### config.mk
export PLATFORM = asap7
export DESIGN_NAME = imdct_window_sequencer_flat
export DESIGN_NICKNAME = d
export VERILOG_FILES = /design/src/rtl/imdct_window_sequencer_if.sv /design/src/rtl/imdct_window_sequencer.sv /design/src/flat_wrapper.sv
export SDC_FILE = /design/constraint.sdc
export NUM_CORES = 1
export LEC_CHECK = 0
export ABC_AREA = 1
export BUFFER_PORTS_ARGS = -buffer_cell BUFx2_ASAP7_75t_R
export CAP_MARGIN = 25
export CORE_MARGIN = 0.75
export CORE_UTILIZATION = 29
export CORNER = WC
export CTS_BUF_LIST = BUFx8_ASAP7_75t_R
export DETAILED_ROUTE_END_ITERATION = 7
export SYNTH_ARGS = -nofsm -noshare
export SYNTH_HDL_FRONTEND = slang
export SYNTH_SLANG_ARGS = --single-unit
### constraint.sdc
# times in ps, capacitances in fF
create_clock -name clk -period 1960 [get_ports clk]
set_input_delay 294 -clock clk [delete_from_list [all_inputs] [get_ports clk]]
set_output_delay 294 -clock clk [all_outputs]
set_load 2 [all_outputs]
### src/rtl/imdct_window_sequencer_if.sv
// Signal bundle between the IMDCT window sequencer, the sample buffer / window ROM,
// and the overlap-add stage.
interface imdct_window_sequencer_if #(
   parameter int DATA_W = 18
);
   logic              start;
   logic [1:0]        window;
   logic              busy;
   logic              done;
   logic              rom_enable;
   logic [1:0]        rom_window;
   logic [5:0]        rom_n;
   logic [DATA_W-1:0] rom_data;
   logic              smp_rd;
   logic [5:0]        smp_addr;
   logic [DATA_W-1:0] smp_data;
   logic              out_valid;
   logic              out_ready;
   logic [DATA_W-1:0] out_data;
   logic [5:0]        out_idx;

   modport slave (
      input  start, window, rom_data, smp_data, out_ready,
      output busy, done, rom_enable, rom_window, rom_n, smp_rd, smp_addr,
             out_valid, out_data, out_idx
   );

   modport master (
      output start, window, rom_data, smp_data, out_ready,
      input  busy, done, rom_enable, rom_window, rom_n, smp_rd, smp_addr,
             out_valid, out_data, out_idx
   );
endinterface

### src/rtl/imdct_window_sequencer.sv
// Walks one 36-sample IMDCT block, fetching sample + window coefficient per index,
// multiplies them and streams the windowed result in order through a 2-entry FIFO.
module imdct_window_sequencer #(
   parameter int DATA_W  = 18,
   parameter int LONG_N  = 36,
   parameter int SHORT_N = 12,
   parameter int SHORT_K = 3
) (
   input  logic                    clk,
   input  logic                    reset,
   imdct_window_sequencer_if.slave bus
);
   typedef enum logic [1:0] {IDLE, RUN, DRAIN} state_t;

   localparam logic [5:0]        LAST_I = 6'(LONG_N - 1);
   localparam logic [5:0]        LAST_M = 6'(SHORT_N - 1);
   localparam logic [DATA_W-1:0] S_MAX  = {1'b0, {(DATA_W-1){1'b1}}};

   if (SHORT_N * SHORT_K != LONG_N) begin : g_param_check
      $error("SHORT_N*SHORT_K must equal LONG_N");
   end

   state_t            state_q, state_d;
   logic [1:0]        win_q, win_d;
   logic [5:0]        i_q, i_d;
   logic [5:0]        m_q, m_d;
   logic [5:0]        rom_n_q, smp_addr_q;
   logic              dv_q;
   logic [5:0]        dv_idx_q;
   logic [DATA_W-1:0] fd_q [2];
   logic [5:0]        fi_q [2];
   logic              rp_q, wp_q;
   logic [1:0]        cnt_q;

   logic              issue, pop, done_c;
   logic [2:0]        occ;
   logic [5:0]        n_addr;

   // Occupancy after this cycle's write and pop; one more read fits while it is below 2.
   assign pop    = (cnt_q != 2'd0) && bus.out_ready;
   assign occ    = 3'(cnt_q) + 3'(dv_q) - 3'(pop);
   assign n_addr = (win_q == 2'd2) ? m_q : i_q;

   always_comb begin
      state_d = state_q;
      win_d   = win_q;
      i_d     = i_q;
      m_d     = m_q;
      issue   = 1'b0;
      done_c  = 1'b0;
      case (state_q)
         IDLE: begin
            if (bus.start) begin
               state_d = RUN;
               win_d   = bus.window;
               i_d     = '0;
               m_d     = '0;
            end
         end
         RUN: begin
            if (occ < 3'd2) begin
               issue = 1'b1;
               if (i_q == LAST_I) begin
                  state_d = DRAIN;
               end else begin
                  i_d = i_q + 6'd1;
                  m_d = (m_q == LAST_M) ? 6'd0 : m_q + 6'd1;
               end
            end
         end
         DRAIN: begin
            if (occ == 3'd0) begin
               done_c  = 1'b1;
               state_d = IDLE;
            end
         end
         default: state_d = IDLE;
      endcase
   end

   // Full-precision product; only +2^(2*DATA_W-2) can overflow the output slice.
   logic signed [2*DATA_W-1:0] prod;
   logic                       sat;
   logic [DATA_W-1:0]          wdat;
   logic                       unused_lsbs;

   assign prod        = $signed(bus.smp_data) * $signed(bus.rom_data);
   assign sat         = prod[2*DATA_W-1] != prod[2*DATA_W-2];
   assign wdat        = sat ? S_MAX : prod[2*DATA_W-2 -: DATA_W];
   assign unused_lsbs = ^prod[DATA_W-2:0];

   always_ff @(posedge clk) begin
      if (reset) begin
         state_q    <= IDLE;
         win_q      <= '0;
         i_q        <= '0;
         m_q        <= '0;
         rom_n_q    <= '0;
         smp_addr_q <= '0;
         dv_q       <= 1'b0;
         dv_idx_q   <= '0;
         rp_q       <= 1'b0;
         wp_q       <= 1'b0;
         cnt_q      <= '0;
         for (int k = 0; k < 2; k++) begin
            fd_q[k] <= '0;
            fi_q[k] <= '0;
         end
      end else begin
         state_q <= state_d;
         win_q   <= win_d;
         i_q     <= i_d;
         m_q     <= m_d;
         dv_q    <= issue;
         if (issue) begin
            rom_n_q    <= n_addr;
            smp_addr_q <= i_q;
            dv_idx_q   <= i_q;
         end
         if (dv_q) begin
            fd_q[wp_q] <= wdat;
            fi_q[wp_q] <= dv_idx_q;
            wp_q       <= ~wp_q;
         end
         if (pop) rp_q <= ~rp_q;
         cnt_q <= occ[1:0];
      end
   end

   // Address outputs show the live index while reading, otherwise the last one issued.
   assign bus.rom_enable = issue;
   assign bus.smp_rd     = issue;
   assign bus.rom_window = win_q;
   assign bus.rom_n      = issue ? n_addr : rom_n_q;
   assign bus.smp_addr   = issue ? i_q : smp_addr_q;
   assign bus.busy       = state_q != IDLE;
   assign bus.done       = done_c;
   assign bus.out_valid  = cnt_q != 2'd0;
   assign bus.out_data   = fd_q[rp_q];
   assign bus.out_idx    = fi_q[rp_q];
endmodule

### src/flat_wrapper.sv
// flat-port wrapper written by rule: the top's interface ports become plain ports
module imdct_window_sequencer_flat 
#(
   parameter int DATA_W  = 18,
   parameter int LONG_N  = 36,
   parameter int SHORT_N = 12,
   parameter int SHORT_K = 3
)
  (clk, reset, bus_start, bus_window, bus_rom_data, bus_smp_data, bus_out_ready, bus_busy, bus_done, bus_rom_enable, bus_rom_window, bus_rom_n, bus_smp_rd, bus_smp_addr, bus_out_valid, bus_out_data, bus_out_idx);
  imdct_window_sequencer_if #(.DATA_W(DATA_W)) bus_i ();
  input  logic clk;
  input  logic reset;
  input wire logic [$bits(bus_i.start)-1:0] bus_start;
  input wire logic [$bits(bus_i.window)-1:0] bus_window;
  input wire logic [$bits(bus_i.rom_data)-1:0] bus_rom_data;
  input wire logic [$bits(bus_i.smp_data)-1:0] bus_smp_data;
  input wire logic [$bits(bus_i.out_ready)-1:0] bus_out_ready;
  output wire logic [$bits(bus_i.busy)-1:0] bus_busy;
  output wire logic [$bits(bus_i.done)-1:0] bus_done;
  output wire logic [$bits(bus_i.rom_enable)-1:0] bus_rom_enable;
  output wire logic [$bits(bus_i.rom_window)-1:0] bus_rom_window;
  output wire logic [$bits(bus_i.rom_n)-1:0] bus_rom_n;
  output wire logic [$bits(bus_i.smp_rd)-1:0] bus_smp_rd;
  output wire logic [$bits(bus_i.smp_addr)-1:0] bus_smp_addr;
  output wire logic [$bits(bus_i.out_valid)-1:0] bus_out_valid;
  output wire logic [$bits(bus_i.out_data)-1:0] bus_out_data;
  output wire logic [$bits(bus_i.out_idx)-1:0] bus_out_idx;
  assign bus_i.start = bus_start;
  assign bus_i.window = bus_window;
  assign bus_i.rom_data = bus_rom_data;
  assign bus_i.smp_data = bus_smp_data;
  assign bus_i.out_ready = bus_out_ready;
  assign bus_busy = bus_i.busy;
  assign bus_done = bus_i.done;
  assign bus_rom_enable = bus_i.rom_enable;
  assign bus_rom_window = bus_i.rom_window;
  assign bus_rom_n = bus_i.rom_n;
  assign bus_smp_rd = bus_i.smp_rd;
  assign bus_smp_addr = bus_i.smp_addr;
  assign bus_out_valid = bus_i.out_valid;
  assign bus_out_data = bus_i.out_data;
  assign bus_out_idx = bus_i.out_idx;
  imdct_window_sequencer #(.DATA_W(DATA_W), .LONG_N(LONG_N), .SHORT_N(SHORT_N), .SHORT_K(SHORT_K)) u_core (.clk(clk), .reset(reset), .bus(bus_i));
endmodule
==> results by group, run 1 <==
Status
  • Outcome: completed

Logic synthesis
  • Yosys warning total: 1
  • Synth Flop Type: DFFHQNx1
  • Seq/Total Area, Yosys: 11.0%
  • Top cell type's share of synthesized area: 25.3%
  • Most numerous cell in the Yosys netlist: INVx1
  • Async SR Flop Fraction: 0%
  • Synth Net Count: 2,496
  • Yosys reg bits: 88
  • Top post-synthesis cells by area: FAx1 25%, AND2x2 12%, DFFHQNx1 11%, INVx1 11%, XOR2x2 9.3%
  • Synth Cell Area: 234 um2
  • Avg Cell Area, Syn: 0.108 um2
  • Post-synthesis cell count: 2,164
  • Post-synth top area cell: FAx1
  • Netlist cell types: 39
  • Top cells by count, synth: 568 x INVx1, 320 x AND2x2, 290 x FAx1

Route
  • Wl on M2: 1830 um
  • M4 WL post-DR: 345 um
  • M3 WL: 2070 um
  • DRC viols: 0
  • Via count: 14,700
  • Antenna viol nets, final: 0
  • Per-cell routed wire length: 1.77 um
  • Initial DRC count: 364
  • Total Routed Length: 4290 um
  • Vias/cell: 6.06
  • Pre-antenna DRT Iters: 4

Layout
  • Ant diodes: 0
  • Area delta synth->final: 3.64%
  • Finished Layout Cells: 2,430
  • Fill cell total of the finished layout: 3,954
  • Fin area: 243 um2
  • Storage element area: 25.7 um2
  • Nets: 2,494
  • Final core utilization: 30.1%
  • Share of cells above drive strength 1: 29.8%
  • Area occupied by multi-input gates: 175 um2

Global routing
  • Largest net degree at the start of global routing: 31
  • Vias in the first global route: 14,400
  • Remaining Overflow, GRT: 0
  • Gr usage total: 6.11%
  • First-pass GRT wire length: 7180 um

Run
  • MaxCap Viol Count: 0

Clock network
  • Clock Latency Late Sink: 80 ps
  • CTS buffer count: 9
  • Cts repair resizes: 0
  • Post-CTS Hold Fix Bufs: 0
  • H-tree depth: 3
  • CTS tree: built
  • Reg clk slew, reported paths: 28 ps
  • CTS sink cnt: 88
  • Post-CTS setup repair buffer count: 0
  • Clk root buf: BUFx8
  • CTS Buffer Depth: 2

Floorplan
  • Die height: 29.9 um
  • Starting Density: 29.1%
  • Die area: 895 um2
  • Core area: 805 um2
  • Die width: 29.9 um
  • Boundary pin count: 85
  • Num rows: 105

STA
  • Worst-margin pin slew: 237 ps
  • Peak Freq: 0.585 GHz
  • Fin crit period: 1710 ps
  • Setup TNS: 0 ps
  • RSZ-0062 raised after global routing: false
  • Slew HR: 26.0%
  • Final setup viols: 0
  • Fin. Hold Viols: 0
  • Setup Skew: 5.89 ps
  • Slew Viols, Final: 0
  • Final Cycle Share: 87.2%

Critical path
  • CP Data Arrival Time: 1762 ps
  • Crit end category: flop
  • CP Max Fanout: 21
  • Crit path kind: input port to flop
  • WP data required: 2012 ps
  • Startpoint Class: input port

Place
  • I/O Buffers: 84
  • GPL Wtd Cong: 0.559
  • Area after DPL: 240 um2
  • Post-DP HPWL: 3720 um
  • Placed insts: 2,414

Hold path
  • Min-Delay Path Class: flop to flop
cells in the final DEF (no fill, tap or decap), types with 4 or more instances in the layout:
master | netlist | routed
INVx1 | 568 | 568
AND2x2 | 320 | 320
FAx1 | 290 | 290
NOR2x1 | 151 | 151
XOR2x2 | 136 | 136
NAND2x1 | 118 | 118
BUFx2 | 97 | 94
DFFHQNx1 | 88 | 87
AO21x1 | 85 | 85
OAI21x1 | 68 | 68
AOI21x1 | 58 | 58
OR3x1 | 27 | 27
OA21x2 | 25 | 25
AND3x1 | 21 | 21
XNOR2x2 | 18 | 18
AO22x1 | 14 | 14
AO32x1 | 10 | 10
NAND2x2 | 9 | 9
BUFx8 | 0 | 9
MAJx2 | 7 | 7
NAND3x1 | 6 | 6
INVx2 | 4 | 5
OA211x2 | 5 | 5
AND2x4 | 4 | 4
OR4x1 | 4 | 4
routing by layer:
metal	up-vias	track usage (%)	share of wire, %
M2	8458	15.8	43
M1	5632	-	-
M4	39	1.10	8.0
M3	601	11.9	48
M7	-	0	0
M6	0	0	0
M5	0	0.781	1.2
metrics by stage:
step / setup WS (ps) / hold slack [ps]
finish: 250 / 80.6
CTS: 252 / 81.6
global placement: 181 / 80.6
detailed placement: 165 / 81.5
global route: 185 / 84.1
floorplan: 333 / 78.0
cells by family (layout without fill, tap and decap cells):
logic type,Yosys count,in the layout,synth area share [%]
buf+inv,679,682,14.3
xor+xnor,157,157,10.8
flops,88,88,11.0
compound gates,271,271,12.5
fa+ha+maj,297,297,25.7
simple gates,672,672,25.8
area by class of cell:
type	instances	share of cell area (%)
clock buffer	9	0.649
sequential	88	10.6
multi-input combinational	1397	72.1
clock inverter	7	0.360
timing repair buffer	94	2.82
tap	263	3.16
inverter	572	10.3
critical path, stage by stage:
cell and delay, ps:
BUFx2 67, AND2x2 59, XOR2x2 45, XOR2x2 74, XNOR2x2 102, INVx1 41
FAx1 169, INVx2 58, FAx1 117, FAx1 109, INVx1 31, FAx1 105
XOR2x2 66, INVx1 25, OR3x1 38, NOR2x1 25, OR3x1 55, NOR2x1 24
OAI21x1 25, AOI21x1 25, NOR2x1 26, NAND2x2 87, AOI21x1 53, OAI21x1 25
state kept, by name, indices dropped and copies added, names as in the netlist, named ones only:
signal and cells:
u_core.m_q 6, u_core.fi_q 12, u_core.state_q 2, u_core.wp_q 1, u_core.bus.rom_window 2, u_core.rom_n_q 6, u_core.smp_addr_q 6, u_core.dv_q 1
u_core.rp_q 1, u_core.fd_q 36, u_core.cnt_q 2, u_core.dv_idx_q 6, u_core.i_q 6
worst paths after layout:
| kind | from | to | slack (ps) | cells after the start |
|---|---|---|---|---|
| worst max-delay path | bus_smp_data[17] | u_core.fd_q[0][0] | 250 | 24 |
| worst min-delay path | u_core.fd_q[0][17] | u_core.fd_q[0][17] | 81 | 1 |
| worst max register to register | u_core.cnt_q[1] | u_core.i_q[5] | 1230 | 15 |
| worst min register to register | u_core.fd_q[0][17] | u_core.fd_q[0][17] | 81 | 1 |
Power of run 1 is left out: the tool's default activity adds up to more than one toggle a clock period on the data nets, which glitch-free logic cannot reach.
==> run 2, diff against run 1 <==
--- a/config.mk
+++ b/config.mk
@@ -8,7 +8,7 @@
 export ABC_AREA = 1
 export BUFFER_PORTS_ARGS = -buffer_cell BUFx2_ASAP7_75t_R
 export CAP_MARGIN = 25
-export CORE_MARGIN = 0.75
+export CORE_MARGIN = 1
 export CORE_UTILIZATION = 29
 export CORNER = WC
 export CTS_BUF_LIST = BUFx8_ASAP7_75t_R
==> run 2 against run 1 <==
Wire length increased by 1.4%. Worst hold slack better by 0.87 ps. Register-to-register slack better by 5 ps. Highest routed layer unchanged.
==> results by group, run 2 (synthesis gave the netlist of run 1 again) <==
Clock network
  • CTS buffer count: 9 (unchanged)
  • Post-CTS Hold Fix Bufs: 0 (unchanged)
  • Reg clk slew, reported paths: 27 ps (about the same)
  • CTS sink cnt: 88 (unchanged)
  • H-tree depth: 3 (unchanged)
  • CTS Buffer Depth: 2 (unchanged)
  • Clock Latency Late Sink: 79 ps (about the same)
  • CTS tree: built
  • Clk root buf: BUFx8
  • Post-CTS setup repair buffer count: 0 (unchanged)
  • Cts repair resizes: 0 (unchanged)

STA
  • Peak Freq: 0.583 GHz (-0.30%)
  • RSZ-0062 raised after global routing: false
  • Slew HR: 29.1% (+3.1 points)
  • Fin. Hold Viols: 0 (unchanged)
  • Worst-margin pin slew: 227 ps (-10.1 ps)
  • Setup TNS: 0 ps (unchanged)
  • Slew Viols, Final: 0 (unchanged)
  • Setup Skew: 5.56 ps (-0.331 ps)
  • Setup ws final: 245 ps (-5.17 ps)
  • Fin crit period: 1715 ps (+5.17 ps)
  • Final setup viols: 0 (unchanged)
  • Final Cycle Share: 87.5% (+0.26 points)

Global routing
  • Gr busiest metal: M2
  • Vias in the first global route: 14,800 (+3.0%)
  • Gr usage total: 6.03% (-0.076 points)
  • M4 GRT Util: 1.21% (+0.11 points)
  • Largest net degree at the start of global routing: 33 (+6.5%)
  • M3 usage: 11.9% (-0.021 points)
  • Remaining Overflow, GRT: 0 (unchanged)
  • First-pass GRT wire length: 7410 um (+3.2%)
  • Grt M2 use: 15.4% (-0.38 points)

Route
  • DRC viols: 0 (unchanged)
  • Via count: 14,900 (+0.99%)
  • Pre-antenna DRT Iters: 4 (unchanged)
  • Vias/cell: 6.13 (+1.1%)
  • Total Routed Length: 4350 um (+1.4%)
  • Initial DRC count: 393 (+8.0%)
  • Antenna viol nets, final: 0 (unchanged)
  • Per-cell routed wire length: 1.79 um (+1.4%)

Layout
  • Storage element area: 25.7 um2 (unchanged)
  • Top reg by flops: u_core.fd_q
  • Finished Layout Cells: 2,428 (-0.082%)
  • Commonest cells after routing, fill and taps aside: 568 x INVx1, 320 x AND2x2, 290 x FAx1, 151 x NOR2x1, 136 x XOR2x2
  • Largest register FFs: 36 (unchanged)
  • Area occupied by multi-input gates: 175 um2 (unchanged)
  • Largest regs: u_core.fd_q (36), u_core.fi_q (12)
  • Share of cells above drive strength 1: 29.8% (unchanged)
  • Fin area: 243 um2 (+0.13%)
  • Most common cell after layout, fill and taps aside: INVx1
  • Ant diodes: 0 (unchanged)
  • Nets: 2,494 (unchanged)
  • Area delta synth->final: 3.77%
  • Fill cell total of the finished layout: 3,812 (-3.6%)

Status
  • Outcome: completed

Place
  • Area after DPL: 240 um2 (about the same)
  • Placed insts: 2,412 (-0.083%)
  • Post-Place Setup Slack: 155 ps (-9.58 ps)
  • I/O Buffers: 84 (unchanged)
  • GPL Wtd Cong: 0.550 (-1.5%)
  • Post-DP HPWL: 3750 um (+0.71%)

Floorplan
  • Die width: 30.4 um (+1.7%)
  • Die height: 30.4 um (+1.7%)
  • Die area: 925 um2 (+3.4%)
  • Starting Density: 29.4% (+0.34 points)
  • Boundary pin count: 85 (unchanged)
  • Num rows: 104 (-0.95%)
  • Core area: 796 um2 (-1.1%)

Critical path
  • Crit end category: flop
  • Crit path kind: input port to flop
  • WP data required: 2011 ps (about the same)
  • CP Max Fanout: 21 (unchanged)
  • Reg2Reg Launch Point: u_core.cnt_q[1]
  • Reg2reg end: u_core.i_q[5]
  • FF-to-FF path depth: 15 (unchanged)
  • CP Data Arrival Time: 1766 ps (+4 ps)
  • Startpoint Class: input port
  • Register-to-register setup slack: 1235 ps (+5 ps)

Run
  • MaxCap Viol Count: 0 (unchanged)

Hold path
  • Worst Hold Path EP: u_core.fd_q[0][17]
  • Min-delay src: u_core.fd_q[0][17]
  • Min-Delay Path Class: flop to flop
  • Worst hold path stage count: 1 (unchanged)
## run 2: cell count changes in the layout (fill, tap and decap cells not counted), sizes merged
cell	delta
INV	-2
CKINVDC	+2
## run 2: worst max path at each step
stage                      from           endpoint  slack, ps  cells past startpoint
6_report       bus_smp_data[17]  u_core.fd_q[0][9]        245                     24
3_5_place_dp   bus_smp_data[17]  u_core.fd_q[0][9]        155                     24
2_1_floorplan  bus_smp_data[17]  u_core.fd_q[0][0]        333                     26
3_3_place_gp   bus_smp_data[17]  u_core.fd_q[0][4]        181                     24
5_1_grt        bus_smp_data[17]  u_core.fd_q[0][8]        184                     24
4_1_cts        bus_smp_data[17]  u_core.fd_q[0][9]        241                     24
## run 2: area by class of cell
cell class / count / area share [%]
Clock buffer: 9 / 0.648
Clock inverter: 7 / 0.516
Inverter: 572 / 10.3
Multi-Input combinational cell: 1397 / 72.0
Sequential cell: 88 / 10.6
Tap cell: 261 / 3.13
Timing Repair Buffer: 94 / 2.82
## run 2: per-stage QoR
step                      hold slack (ps)  util [%]
after detailed placement             81.3      30.2
after floorplan                      78.0         -
after CTS                            81.4      30.5
after global placement               80.5      30.2
final                                81.5      30.5
after global routing                 84.9      30.5
## run 2: worst max-delay path: stages
cell,delay [ps]
BUFx2,66
AND2x2,59
XOR2x2,45
XOR2x2,75
XNOR2x2,102
INVx1,41
FAx1,167
INVx2,59
FAx1,119
FAx1,110
INVx1,31
FAx1,105
XOR2x2,66
INVx1,25
OR3x1,39
NOR2x1,26
OR3x1,54
NOR2x1,24
OAI21x1,25
AOI21x1,24
NOR2x1,26
NAND2x2,89
AOI21x1,53
OAI21x1,25
## run 2: routing by layer
metal / part of all wire (%) / routed length (um)
M7: 0 / 0
M2: 42 / 1850
M6: 0 / 0
M5: 1.0 / 44
M4: 8.2 / 358
M3: 48 / 2100
Power of run 2 is left out for the same reason.
